**config.mk**
```make
export PLATFORM = ihp-sg13g2
export DESIGN_NAME = sram_turn_scheduler
export DESIGN_NICKNAME = d
export VERILOG_FILES = /design/src/rtl/sram_turn_scheduler.sv
export SDC_FILE = /design/constraint.sdc
export NUM_CORES = 1
export LEC_CHECK = 0
export BUFFER_PORTS_ARGS = -buffer_cell sg13g2_buf_1
export CAP_MARGIN = 20
export CORE_ASPECT_RATIO = 1.5
export CORE_MARGIN = 30
export CORE_UTILIZATION = 55
export DETAILED_ROUTE_END_ITERATION = 8
export GPL_TIMING_DRIVEN = 0
export PLACE_DENSITY = 0.91
export SYNTH_ARGS = -nofsm -noshare
export SYNTH_HDL_FRONTEND = slang
export SYNTH_SLANG_ARGS = --single-unit
```
**constraint.sdc**
```tcl
create_clock -name clk -period 2.7 [get_ports clk]
set_input_delay 0.27 -clock clk [delete_from_list [all_inputs] [get_ports clk]]
set_output_delay 0.27 -clock clk [all_outputs]
set_load 0.005 [all_outputs]
```
**src/rtl/sram_turn_scheduler.sv**
```systemverilog
// sram_turn_scheduler: registered time-slot arbiter for the shared external SRAM.
// Video has priority, CPU/aux alternate round-robin, and a starvation counter limits video runs.
module sram_turn_scheduler #(
    parameter int AW           = 19,
    parameter int ACC_CYCLES   = 2,
    parameter int STARVE_LIMIT = 4
) (
    input  logic          clk,
    input  logic          rst,
    input  logic          vid_req,
    input  logic [AW-1:0] vid_addr,
    output logic          vid_ack,
    output logic [7:0]    vid_rdata,
    input  logic          cpu_req,
    input  logic          cpu_we,
    input  logic [AW-1:0] cpu_addr,
    input  logic [7:0]    cpu_wdata,
    output logic          cpu_ack,
    output logic [7:0]    cpu_rdata,
    input  logic          aux_req,
    input  logic          aux_we,
    input  logic [AW-1:0] aux_addr,
    input  logic [7:0]    aux_wdata,
    output logic          aux_ack,
    output logic [7:0]    aux_rdata,
    output logic [AW-1:0] sram_a,
    output logic          sram_we_n,
    output logic [7:0]    sram_dout,
    output logic          sram_doe,
    input  logic [7:0]    sram_din
);
    typedef enum logic [1:0] {IDLE, ACCESS, TURN} state_t;
    localparam int KW = $clog2(ACC_CYCLES);
    localparam int CW = $clog2(STARVE_LIMIT + 1);
    localparam logic [KW-1:0] K_LAST = KW'(ACC_CYCLES - 1);
    localparam logic [CW-1:0] C_LIM = CW'(STARVE_LIMIT);
    localparam logic [1:0] OWN_VID = 2'd0, OWN_CPU = 2'd1, OWN_AUX = 2'd2;

    state_t        state_q, state_d;
    logic [KW-1:0] k_q, k_d;
    logic [CW-1:0] cnt_q, cnt_d;
    logic          rr_q, rr_d;
    logic [1:0]    own_q, own_d;
    logic          wr_q, wr_d;
    logic [AW-1:0] a_q, a_d;
    logic [7:0]    dout_q, dout_d;
    logic          we_n_q, we_n_d, doe_q, doe_d;
    logic [2:0]    ack_q, ack_d;
    logic [7:0]    vrd_q, vrd_d, crd_q, crd_d, ard_q, ard_d;
    logic          v_pend, c_pend, a_pend, o_pend, gnt_v, gnt_o, pick_aux, rd_smp;

    // A requester whose ack is showing this cycle is still holding req, so it is masked out.
    always_comb begin
        v_pend   = vid_req & ~ack_q[0];
        c_pend   = cpu_req & ~ack_q[1];
        a_pend   = aux_req & ~ack_q[2];
        o_pend   = c_pend | a_pend;
        gnt_v    = (state_q == IDLE) && v_pend && ((cnt_q < C_LIM) || !o_pend);
        gnt_o    = (state_q == IDLE) && !gnt_v && o_pend;
        pick_aux = rr_q ? a_pend : !c_pend;
        rd_smp   = (state_q == ACCESS) && (k_q == K_LAST) && !wr_q;
        state_d  = state_q;
        k_d      = k_q;
        own_d    = own_q;
        wr_d     = wr_q;
        a_d      = a_q;
        dout_d   = dout_q;
        rr_d     = rr_q;
        ack_d    = '0;
        if (gnt_v) begin
            state_d = ACCESS;
            k_d     = '0;
            own_d   = OWN_VID;
            wr_d    = 1'b0;
            a_d     = vid_addr;
        end else if (gnt_o) begin
            state_d = ACCESS;
            k_d     = '0;
            own_d   = pick_aux ? OWN_AUX : OWN_CPU;
            wr_d    = pick_aux ? aux_we : cpu_we;
            a_d     = pick_aux ? aux_addr : cpu_addr;
            dout_d  = pick_aux ? aux_wdata : cpu_wdata;
            rr_d    = !pick_aux;
        end else if (state_q == ACCESS) begin
            k_d = k_q + 1'b1;
            if (k_q == K_LAST) begin
                state_d = wr_q ? TURN : IDLE;
                ack_d   = 3'b001 << own_q;
            end
        end else if (state_q == TURN) begin
            state_d = IDLE;
        end
        vrd_d  = (rd_smp && own_q == OWN_VID) ? sram_din : vrd_q;
        crd_d  = (rd_smp && own_q == OWN_CPU) ? sram_din : crd_q;
        ard_d  = (rd_smp && own_q == OWN_AUX) ? sram_din : ard_q;
        cnt_d  = (!o_pend || gnt_o) ? '0 : gnt_v ? cnt_q + 1'b1 : cnt_q;
        we_n_d = !((state_d == ACCESS) && wr_d && (k_d != '0));
        doe_d  = (state_d == ACCESS) && wr_d;
    end

    always_ff @(posedge clk) begin
        if (rst) begin
            state_q <= IDLE;
            k_q     <= '0;
            cnt_q   <= '0;
            rr_q    <= 1'b0;
            own_q   <= OWN_VID;
            wr_q    <= 1'b0;
            a_q     <= '0;
            dout_q  <= '0;
            we_n_q  <= 1'b1;
            doe_q   <= 1'b0;
            ack_q   <= '0;
            vrd_q   <= '0;
            crd_q   <= '0;
            ard_q   <= '0;
        end else begin
            state_q <= state_d;
            k_q     <= k_d;
            cnt_q   <= cnt_d;
            rr_q    <= rr_d;
            own_q   <= own_d;
            wr_q    <= wr_d;
            a_q     <= a_d;
            dout_q  <= dout_d;
            we_n_q  <= we_n_d;
            doe_q   <= doe_d;
            ack_q   <= ack_d;
            vrd_q   <= vrd_d;
            crd_q   <= crd_d;
            ard_q   <= ard_d;
        end
    end

    assign vid_ack   = ack_q[0];
    assign cpu_ack   = ack_q[1];
    assign aux_ack   = ack_q[2];
    assign vid_rdata = vrd_q;
    assign cpu_rdata = crd_q;
    assign aux_rdata = ard_q;
    assign sram_a    = a_q;
    assign sram_we_n = we_n_q;
    assign sram_dout = dout_q;
    assign sram_doe  = doe_q;
endmodule

```
**Word-level counts from Yosys, hierarchy flattened**

Index checks and enable logic that the tools add are counted.

- $add $sub $neg: 2
- $lt $le $gt $ge: 1
- Equal/unequal tests: 5
- Shift operators: 1
- Mux-type cells: 18
- Bitwise logic cells: 10
- Reduce and logical (&&, ||, !) cells: 26

Operator list:

| operator | number |
|---|---|
| $mux W19 | 3 |
| $mux W2 | 7 |
| $logic_and A1 B1 Y1 | 11 |
| $mux W8 | 1 |
| $mux W1 | 7 |
| $eq A2 B1 Y1 const B | 3 |
| $logic_not A1 Y1 | 6 |
| $not A1 Y1 | 6 |
| $reduce_or A5 Y1 | 1 |
| $eq A2 B2 Y1 const B | 2 |
| $logic_not A2 Y1 | 2 |
| $reduce_or A2 Y1 | 2 |
| $add A3 B1 Y3 const B | 1 |
| $and A1 B1 Y1 | 3 |
| $lt A3 B3 Y1 const B | 1 |
| $shl A1 B2 Y3 const A | 1 |
| $logic_or A1 B1 Y1 | 2 |
| $reduce_and A2 Y1 | 1 |
| $reduce_bool A2 Y1 | 1 |
| $add A1 B1 Y1 const B | 1 |
| $or A1 B1 Y1 | 1 |

- Bits in registers: 66
- Output and inout bits: 56

**Depth between registers and ports, before layout**

Gate-level depths: netlist of run 1.

- Depth after elaboration: 15
- Depth in mapped cells: 8

**Worst setup path before layout of run 1**

Ideal clock, no wire load.

- Path type: input to register
- Start: input port vid_req
- End: register a_q[10] (netlist: sram_a[10])
- Setup time: 0.124 ns
- Arrival: 0.921 ns
- Setup slack: 1.656 ns
- Stages on the path: 7
- Path through: nor2b_1 nand2_1 or2_1 buf_1 buf_2 a221oi_1 nor2_1

- Word-level cells in the longest chain between the ends: 7
- Elaborated cells between the ends (all ways): 8
- Classes of those cells: mux: 1; bitwise: 1; reduce/logical: 6

RTL lines:

| what | RTL line | text |
|---|---|---|
| start, declared | 10 | `input logic vid_req,` |
| $and A1 B1 Y1 (*) | 54 | `v_pend = vid_req & ~ack_q[0];` |
| $logic_and A1 B1 Y1 (*) (2 in series) | 58 | `gnt_v = (state_q == IDLE) && v_pend && ((cnt_q < C_LIM) \|\| !o_pend);` |
| $logic_not A1 Y1 | 59 | `gnt_o = (state_q == IDLE) && !gnt_v && o_pend;` |
| $logic_and A1 B1 Y1 (2 in series) | 59 |  |
| $reduce_bool A2 Y1 (no source line) | - |  |
| end signal, assigned | 109 | `a_q <= '0;` |
| end signal, assigned | 124 | `a_q <= a_d;` |
| end, declared | 45 | `logic [AW-1:0] a_q, a_d;` |

Mark *: on every way between the ends. The rest lies on a longest branch, timed or not.
A chain may end at the register's enable or synchronous reset.

**Final worst setup path of run 1**

- Start: register state_q[0]
- End: register a_q[18] (netlist: sram_a[18])

- Word-level cells in the longest chain between the ends: 7
- Elaborated cells between the ends (all ways): 8
- Classes of those cells: mux: 1; reduce/logical: 7

RTL lines:

| what | RTL line | text |
|---|---|---|
| start, declared | 39 | `state_t state_q, state_d;` |
| start signal, assigned | 118 | `state_q <= state_d;` |
| $logic_not A2 Y1 (*) | 58, 59 |  |
| $logic_and A1 B1 Y1 (2 in series) | 58 |  |
| $logic_not A1 Y1 | 59 |  |
| $logic_and A1 B1 Y1 (2 in series) | 59 |  |
| $reduce_bool A2 Y1 (no source line) | - |  |

Marked as above.

==> metrics.cfg, run 1 <==
[synthesis]
ys_warn_count = 1
synth_compound_area_share_pct = 8.79
syn_avg_cell_area_um2 = 17.0
synth_cell_types = 32
ys_ff_latch = 66
synthCells = 372
synth-xor-area-share_pct = 0.460
yosys-mux-area-fraction_pct = 10.4
synth_comb_area_leader = simple AND/OR/NAND/NOR gates
synth_top_area_cell = dfrbpq_1
ys_seq_area_share_pct = 51.2
yosys.area_share.simple_pct = 22.2
yosys.area.top_type_share_pct = 51.2
synth_area_leaders = dfrbpq_1 (51%), mux2_1 (10%), nor2_1 (5.3%)
syn_area_um2 = 6320

[floorplan]
row_count = 34
die_height_um = 191
die_x_um = 147
initial_core_util_pct = 56.6
core_region_area_um2 = 11200
io_pins = 144
die_area_um2 = 28200
nWellTaps = 0

[sta]
drv_slew = 0
drv_fanout = 1
rsz0062_at_grt = no
fin_skew_ns = 0.00362
finalSetupTns_ns = 0
maxSlewHeadroom_pct = 89.5
fin_crit_sh_pct = 60.3
fin_crit_ns = 1.63
layout_setup_ws_ns = 1.07
max_freq_mhz = 614
hold_violations = 0
tightest_slew_ns = 0.264
setup_viol_count_final = 0
fin_hold_ws_ns = 0.136

[drt]
vias = 3380
totalWireLength_mm = 17.2
via_per_inst = 5.33
drc_errors = 0
wl_per_cell_um = 27.2
dr.pass1.iters = 4
first_iter_violations = 336
postRouteAntennaNets = 0

[clock_network]
cts_root_buf = buf_4
path_clk_slew_ns = 0.03
cts_resized = 0
cts.path.max_buffers = 2
clock_latency_ns = 0.33
cts_sinks = 66
cts_hold_buf = 0
cts_tree = built
cts_buffers = 17
cts_setup_buffers = 0
htree_levels = 4

[final_layout]
num-fill-cells = 513
drive_gt1_share_pct = 6.31
design_area_um2 = 8460
n_antenna_cell = 0
synthToLayoutAreaGrowth_pct = 34.0
layout.cells.most_common_list = buf_1 (178), dfrbpq_1 (66), tiehi (66)
final_common_cell = buf_1
fin_nets = 710

[setup_path]
critPathMostFrequentCell = buf_1
worst_ep_required_time_ns = 2.90
endpoint_kind = register
ff2ff_setup_slack_ns = 1.07
r2r_start = state_q[0]
crit_chain = buf_4, buf_1, or2_1, a21o_1, buf_4, buf_1, buf_2, buf_1, and2_1, a221oi_1, nor2_1
cp_num_buf_inv = 6
cp.arrival_ns = 1.83
max_stage_delay_ns = 0.18
cp_slowest_cell = dfrbpq_1
crit_type = reg -> reg
cp_max_fo = 8
cpLargestDelayFamily = buffers and inverters
crit_path_start = state_q[0]
start_kind = register

[global_route]
grt_max_degree = 17
grt_pass1_vias = 3431
grt_usage_pct = 8.30
overflow = 0
grt_pass1_wl_mm = 25.1
antenna_found_initial = 0

[place]
dpl.hpwl_mm = 14.5
place_area_um2 = 7990
place_worst_setup_slack_ns = 1.11
portBuffers = 143
gp_congestion = 0.574

[power_and_ir_drop]
peakVddDrop_mv = 7.39
pwr-share-clk_pct = 31.1
finalPower_mw = 2.42
pwr-share-seq_pct = 57.8
intPower_mw = 1.97
p_comb_share_pct = 11.1
swShare_pct = 18.6
switching_power_mw = 0.450
power.leakage_nw = 214
power_density_nw_per_um2 = 286

[run]
cap_violations = 0

[status]
outcome = finished with violations
failed_checks = max-fanout violations

[hold_path]
hp-class = in -> reg
min-delay-start = sram_din[5]

[layout make-up]
| type | instances | area, um2 | share of cell area (%) |
|---|---|---|---|
| Buffer | 28 | 288 | 3.41 |
| Sequential cell | 66 | 3230 | 38.2 |
| Clock inverter | 14 | 76.2 | 0.901 |
| Inverter | 26 | 143 | 1.69 |
| Timing Repair Buffer | 166 | 1200 | 14.2 |
| Multi-Input combinational cell | 251 | 2640 | 31.2 |
| Tie cell | 66 | 479 | 5.66 |
| Clock buffer | 17 | 392 | 4.63 |
[synth_stat cells]
cell / instances
nor2b_1: 10
nor2_2: 2
xnor2_1: 2
a21oi_1: 21
or2_1: 2
nor3_1: 31
nand2b_1: 13
nand2b_2: 2
nor3_2: 1
a21o_1: 2
inv_1: 25
buf_8: 2
a22oi_1: 2
and2_1: 21
nor4_1: 3
tiehi: 1
nand3_1: 1
o21ai_1: 3
buf_1: 12
mux2_2: 1
mux2_1: 35
dfrbpq_1: 66
nand2_1: 29
and4_1: 1
inv_2: 1
buf_2: 9
nand3b_1: 1
or4_1: 1
a221oi_1: 20
nor2_1: 46
nand4_1: 1
buf_4: 5
[cell families (layout without fill, tap and decap cells)]
group | count (synthesis) | after routing
AOI/OAI and AO/OA | 48 | 48
xor gates and xnor gates | 2 | 2
buffers and inverters | 54 | 251
DFF | 66 | 66
muxes | 36 | 36
other | 1 | 66
and+or+nand+nor | 165 | 165
[path summary, 6_finish.rpt]
kind                            depth (start not counted)            to
worst min register to register                          2  vid_rdata[5]
worst max-delay path                                   11    sram_a[18]
worst min-delay path                                    3  vid_rdata[5]
worst max register to register                         11    sram_a[18]
[metrics by stage]
step	std cells	utilization, %
final	634	75.8
after global routing	634	75.8
after CTS	634	75.8
after detailed placement	603	71.6
after global placement	580	70.1
after floorplan	437	-
[sequential cells by signal, indices dropped and copies added (netlist names)]
| signal | flops |
|---|---|
| vid_rdata | 8 |
| cpu_rdata | 8 |
| sram_doe | 1 |
| sram_we_n | 1 |
| rr_q | 1 |
| k_q | 1 |
| aux_rdata | 8 |
| sram_a | 19 |
| ack_q | 3 |
| cnt_q | 3 |
| sram_dout | 8 |
| wr_q | 1 |
| state_q | 2 |
| own_q | 2 |
[power by group through the flow]
stage	Combinational (mW)	Clock (mW)	Sequential (mW)
finish	0.268	0.753	1.40
detailed placement	0.266	0	1.41
global placement	0.244	0	1.41
global route	0.296	0.801	1.40
CTS	0.268	0.763	1.40
floorplan	0.159	0	1.41
[routing by layer]
layer | track usage, % | up-vias | wire length [um]
Metal1 | - | 1759 | -
Metal2 | 24.0 | 1523 | 10200
Metal3 | 10.5 | 98 | 6380
Metal4 | 0.273 | 0 | 643
Metal5 | 0 | - | 0
[worst min-delay path, cell delays in order]
cell and delay, ns:
buf_1 0.07, nand2_1 0.04, a21oi_1 0.05
(Power assumes the default switching activity.)
==> inputs of run 2 (changes only) <==
CORE_UTILIZATION = 51   (was 55)
PLACE_DENSITY = 0.85   (was 0.91)
clock period = 1.7 ns   (was 2.7 ns; I/O delays follow)
==> run 2 against run 1 <==
Compared with the run above:
- the run still ends with max-fanout violations unresolved
- power grew 59%
- combinational power grew 59%
- final cell count unchanged
- wire length down 0.35%
- critical path type unchanged
==> metrics.cfg, run 2 (same netlist as run 1, synthesis figures left out) <==
[status]
outcome = finished with violations
failed_checks = max-fanout violations

[drt]
drc_errors = 0  ; unchanged
first_iter_violations = 261  ; -22%
dr.pass1.iters = 4  ; unchanged
wl_per_cell_um = 27.1  ; -0.35%
wl_metal2_mm = 10.1  ; -0.75%
vias = 3301  ; -2.3%
postRouteAntennaNets = 0  ; unchanged
totalWireLength_mm = 17.2  ; -0.35%
routed-wl-metal3_mm = 6.29  ; -1.5%
via_per_inst = 5.21  ; -2.3%
wl_metal4_um = 754  ; +17%

[clock_network]
cts_setup_buffers = 0  ; unchanged
cts.path.max_buffers = 2  ; unchanged
cts_tree = built
cts_sinks = 66  ; unchanged
cts_root_buf = buf_4
clock_latency_ns = 0.33  ; about the same
htree_levels = 4  ; unchanged
path_clk_slew_ns = 0.03  ; about the same
cts_buffers = 17  ; unchanged

[global_route]
grt_pass1_wl_mm = 25.1  ; +0.14%
grt_max_degree = 17  ; unchanged
grt_pass1_vias = 3405  ; -0.76%
overflow = 0  ; unchanged
grt_usage_pct = 7.98  ; -0.32 points
antenna_found_initial = 0  ; unchanged

[setup_path]
cp.arrival_ns = 1.78  ; -0.05 ns
max_stage_delay_ns = 0.21  ; +0.03 ns
cp_slowest_cell = and4_1
crit_chain = buf_4, buf_1, inv_2, nor3_2, and4_1, buf_2, buf_4, buf_1, nand2_1, a21oi_1
endpoint_kind = register
crit_type = reg -> reg
worst_ep_required_time_ns = 1.90  ; -1.00 ns
start_kind = register
cp_max_fo = 8  ; unchanged

[final_layout]
n_antenna_cell = 0  ; unchanged
synthToLayoutAreaGrowth_pct = 34.0  ; about the same
layout.cells.most_common_list = buf_1 (177), dfrbpq_1 (66), tiehi (66)
largest_reg_flops = 19  ; unchanged
fin_nets = 710  ; unchanged
drive_gt1_share_pct = 6.47  ; +0.16 points
final_common_cell = buf_1

[floorplan]
initial_core_util_pct = 52.9  ; -3.7 points
io_pins = 144  ; unchanged
nWellTaps = 0  ; unchanged
row_count = 35  ; +2.9%
die_area_um2 = 29600  ; +5.0%
die_x_um = 151  ; +2.3%
core_region_area_um2 = 11900  ; +6.9%
die_height_um = 196  ; +2.6%

[sta]
finalSetupTns_ns = 0  ; unchanged
hold_violations = 0  ; unchanged
fin_crit_sh_pct = 92.7  ; +32 points
setup_viol_count_final = 0  ; unchanged
max_freq_mhz = 635  ; +3.4%
drv_slew = 0  ; unchanged
tightest_slew_ns = 0.252  ; -0.0119 ns
maxSlewHeadroom_pct = 89.9  ; +0.48 points
layout_setup_ws_ns = 0.125  ; -0.947 ns
fin_skew_ns = 0.00674  ; +0.00313 ns
fin_crit_ns = 1.58  ; -0.0528 ns
drv_fanout = 1  ; unchanged
fin_hold_ws_ns = 0.0284  ; -0.108 ns
rsz0062_at_grt = no

[place]
portBuffers = 143  ; unchanged
gp_congestion = 0.563  ; -1.9%
dpl.hpwl_mm = 14.6  ; +0.37%
place_worst_setup_slack_ns = 0.118  ; -0.987 ns

[power_and_ir_drop]
power_density_nw_per_um2 = 453  ; +58%
peakVddDrop_mv = 2.59  ; -65%
power.leakage_nw = 255  ; +19%

[hold_path]
hp-class = in -> reg

[run]
cap_violations = 0  ; unchanged

-- run 2: cell count changes in the layout (fill, tap and decap cells not counted) --
cell   before  now
buf_2       9   10
buf_1     178  177
-- run 2: final cells by class --
| cell class | instances | area [um2] |
|---|---|---|
| fillers | 609 | 3480 |
| flip-flops and latches | 66 | 3230 |
| multi-input cells | 251 | 2640 |
| repair buffers | 166 | 1210 |
| tie cells | 66 | 479 |
| clock buffers | 17 | 392 |
| plain buffers | 28 | 288 |
| inverters | 26 | 143 |
| clock inverters | 14 | 76.2 |
-- run 2: worst paths after layout --
kind                start           end  slack (ns)  depth (start not counted)
max            state_q[0]  aux_rdata[7]        0.12                         10
min           sram_din[5]  aux_rdata[5]        0.03                          3
max reg2reg    state_q[0]  aux_rdata[7]        0.12                         10
min reg2reg  vid_rdata[5]  vid_rdata[5]        0.30                          2
-- run 2: stage by stage --
step | instances | total power [mW] | utilization, % | instance area [um2]
after global placement | 580 | 2.62 | 65.5 | 7830
after detailed placement | 603 | 2.66 | 66.9 | 7990
final | 634 | 3.83 | 70.9 | 8460
after CTS | 634 | 3.85 | 70.9 | 8460
after floorplan | 437 | 2.49 | - | 6790
after global routing | 634 | 3.97 | 70.9 | 8460
-- run 2: layer usage --
| metal | up-vias | part of all wire (%) | track usage (%) |
|---|---|---|---|
| Metal1 | 1756 | - | - |
| Metal2 | 1452 | 59 | 22.5 |
| Metal3 | 93 | 37 | 10.4 |
| Metal4 | 0 | 4.4 | 0.258 |
| Metal5 | - | 0 | 0 |
-- run 2: repair_timing --
item                                    4_1_cts  5_1_grt
resized for setup                             0        1
hold buffers                                  0        0
endpoints found under the setup margin        0        6
-- run 2: where the power goes --
group	total [mW]	internal [mW]	switching [mW]
clock network	1.19	0.733	0.455
logic	0.425	0.199	0.226
registers	2.22	2.19	0.0251
-- run 2: worst max-delay path, delay by kind of cell (launching register included) --
| kind | cells | cell delay [ns] |
|---|---|---|
| compound gates | 1 | 0.08 |
| flops | 1 | 0.17 |
| buf+inv | 6 | 0.74 |
| simple gates | 3 | 0.45 |
==> inputs of run 3 (changes only) <==
CORE_ASPECT_RATIO = 0.8   (was 1.5)
==> run 3 against run 2 <==
Compared with the run above:
- the run still ends with max-fanout violations unresolved
- non-clock buffer count did not move
- final cell count did not move
- clock-buffer cell count did not move
- sequential cell count did not move
- final area did not move
- highest routed layer unchanged
==> metrics.cfg, run 3 (same netlist as run 1, synthesis figures left out) <==
[status]
outcome = finished with violations
failed_checks = max-fanout violations

[power_and_ir_drop]
peakVddDrop_mv = 5.71  ; +120%
swShare_pct = 18.3  ; -0.15 points
pwr-share-clk_pct = 30.9  ; about the same
p_comb_share_pct = 11.1  ; about the same
power_density_nw_per_um2 = 452  ; -0.20%
intPower_mw = 3.12  ; about the same
pwr-share-seq_pct = 58.0  ; about the same
power.leakage_nw = 274  ; +7.1%
switching_power_mw = 0.699  ; -1.0%

[final_layout]
final_common_cell = buf_1
layout.cells.most_common_list = buf_1 (177), dfrbpq_1 (66), tiehi (66)
final_util_pct = 69.5  ; -1.4 points
design_area_um2 = 8460  ; unchanged
synthToLayoutAreaGrowth_pct = 34.0  ; unchanged
drive_gt1_share_pct = 6.47  ; unchanged
fin_nets = 710  ; unchanged
n_antenna_cell = 0  ; unchanged
largest_reg_flops = 19  ; unchanged
num-fill-cells = 606  ; -0.49%
fin_cells = 634  ; unchanged

[setup_path]
cp.arrival_ns = 1.75  ; -0.03 ns
r2r_end = sram_a[11]
start_kind = register
r2r_cells = 11  ; +1
r2r_start = state_q[0]
worst_ep_required_time_ns = 1.91  ; about the same
crit_type = reg -> reg
ff2ff_setup_slack_ns = 0.16  ; +0.03 ns
endpoint_kind = register
cp_max_fo = 8  ; unchanged

[clock_network]
cts_root_buf = buf_4
path_clk_slew_ns = 0.03  ; about the same
cts_buffers = 17  ; unchanged
cts_tree = built
cts_hold_buf = 0  ; unchanged
cts_sinks = 66  ; unchanged
cts_setup_buffers = 0  ; unchanged
cts.path.max_buffers = 2  ; unchanged
cts_resized = 0  ; unchanged
htree_levels = 4  ; unchanged
clock_latency_ns = 0.33  ; about the same

[sta]
fin_crit_sh_pct = 90.8  ; -1.9 points
max_freq_mhz = 648  ; +2.1%
finalSetupTns_ns = 0  ; unchanged
rsz0062_at_grt = no
drv_fanout = 1  ; unchanged
hold_violations = 0  ; unchanged
drv_slew = 0  ; unchanged
fin_skew_ns = 0.00596  ; -0.000787 ns
setup_viol_count_final = 0  ; unchanged
fin_hold_ws_ns = 0.0362  ; +0.00775 ns
tightest_slew_ns = 0.257  ; +0.00477 ns
fin_crit_ns = 1.54  ; -0.0322 ns
maxSlewHeadroom_pct = 89.7  ; -0.19 points

[global_route]
antenna_found_initial = 0  ; unchanged
overflow = 0  ; unchanged
grt_usage_pct = 7.79  ; -0.20 points
grt_pass1_vias = 3612  ; +6.1%
grt_pass1_wl_mm = 25.6  ; +1.9%
grt_max_degree = 17  ; unchanged

[place]
gp_congestion = 0.569  ; +1.1%
dpl.hpwl_mm = 14.3  ; -2.0%
dp_cells = 603  ; unchanged
place_area_um2 = 7990  ; unchanged
portBuffers = 143  ; unchanged

[drt]
wl_metal2_mm = 9.25  ; -8.7%
routed-wl-metal3_mm = 7.05  ; +12%
first_iter_violations = 236  ; -9.6%
dr.pass1.iters = 4  ; unchanged
vias = 3319  ; +0.55%
wl_metal4_um = 666  ; -12%
totalWireLength_mm = 17.0  ; -1.2%
postRouteAntennaNets = 0  ; unchanged
via_per_inst = 5.24  ; +0.55%
routed.top_layer = Metal4
wl_per_cell_um = 26.8  ; -1.2%
drc_errors = 0  ; unchanged

[floorplan]
die_area_um2 = 29400  ; -0.65%
io_pins = 144  ; unchanged
initial_core_util_pct = 51.9  ; -1.0 points
core_region_area_um2 = 12200  ; +1.9%
nWellTaps = 0  ; unchanged
die_height_um = 160  ; -19%
row_count = 26  ; -26%
die_x_um = 184  ; +22%

[hold_path]
hp-class = in -> reg
hold_path_depth = 3  ; unchanged
hold_path_end = vid_rdata[1]
min-delay-start = sram_din[1]

[run]
cap_violations = 0  ; unchanged

run 3: cell counts in the layout (fill, tap and decap cells not counted):
No cell type changed its count.
run 3: power groups by stage:
stage               clock network (mW)  registers [mW]  logic [mW]
global route                      1.27            2.22       0.472
detailed placement                   0            2.24       0.421
floorplan                            0            2.23       0.252
CTS                               1.20            2.22       0.424
global placement                     0            2.23       0.386
finish                            1.18            2.22       0.424
run 3: how the worst max path moves through the flow:
stage                     startpoint           end  slack (ns)  depth (start not counted)
after detailed placement  state_q[0]    sram_a[13]        0.11                         11
after CTS                 state_q[0]    sram_a[13]        0.09                         11
after floorplan           state_q[1]  cpu_rdata[0]        0.68                          6
final                     state_q[0]    sram_a[11]        0.16                         11
after global placement       vid_req     sram_a[2]        0.53                          8
after global routing      state_q[0]    sram_a[13]        0.01                         11
run 3: worst max-delay path, stage by stage, from the launching register on:
cell and delay [ns]:
dfrbpq_1 0.17, buf_4 0.08, buf_1 0.16, or2_1 0.14
a21o_1 0.08, buf_4 0.10, buf_1 0.16, buf_2 0.14
buf_2 0.13, and2_1 0.12, a221oi_1 0.08, nor2_1 0.06
run 3: cell type report:
class / count / area, um2 / share of cell area (%)
Sequential cell: 66 / 3230 / 38.2
Timing Repair Buffer: 166 / 1210 / 14.3
Multi-Input combinational cell: 251 / 2640 / 31.2
Buffer: 28 / 288 / 3.41
Clock inverter: 14 / 76.2 / 0.901
Inverter: 26 / 143 / 1.69
Clock buffer: 17 / 392 / 4.63
Tie cell: 66 / 479 / 5.66
run 3: per-layer routing:
metal / GRT usage [%] / vias up
Metal5: 0 / -
Metal4: 0.221 / 0
Metal1: - / 1751
Metal3: 12.0 / 113
Metal2: 19.8 / 1455
run 3: through the flow:
step           total power [mW]  worst slack, ns
2_1_floorplan              2.49            0.682
3_3_place_gp               2.62            0.527
3_5_place_dp               2.66            0.111
4_1_cts                    3.84           0.0933
5_1_grt                    3.96           0.0122
6_report                   3.82            0.157
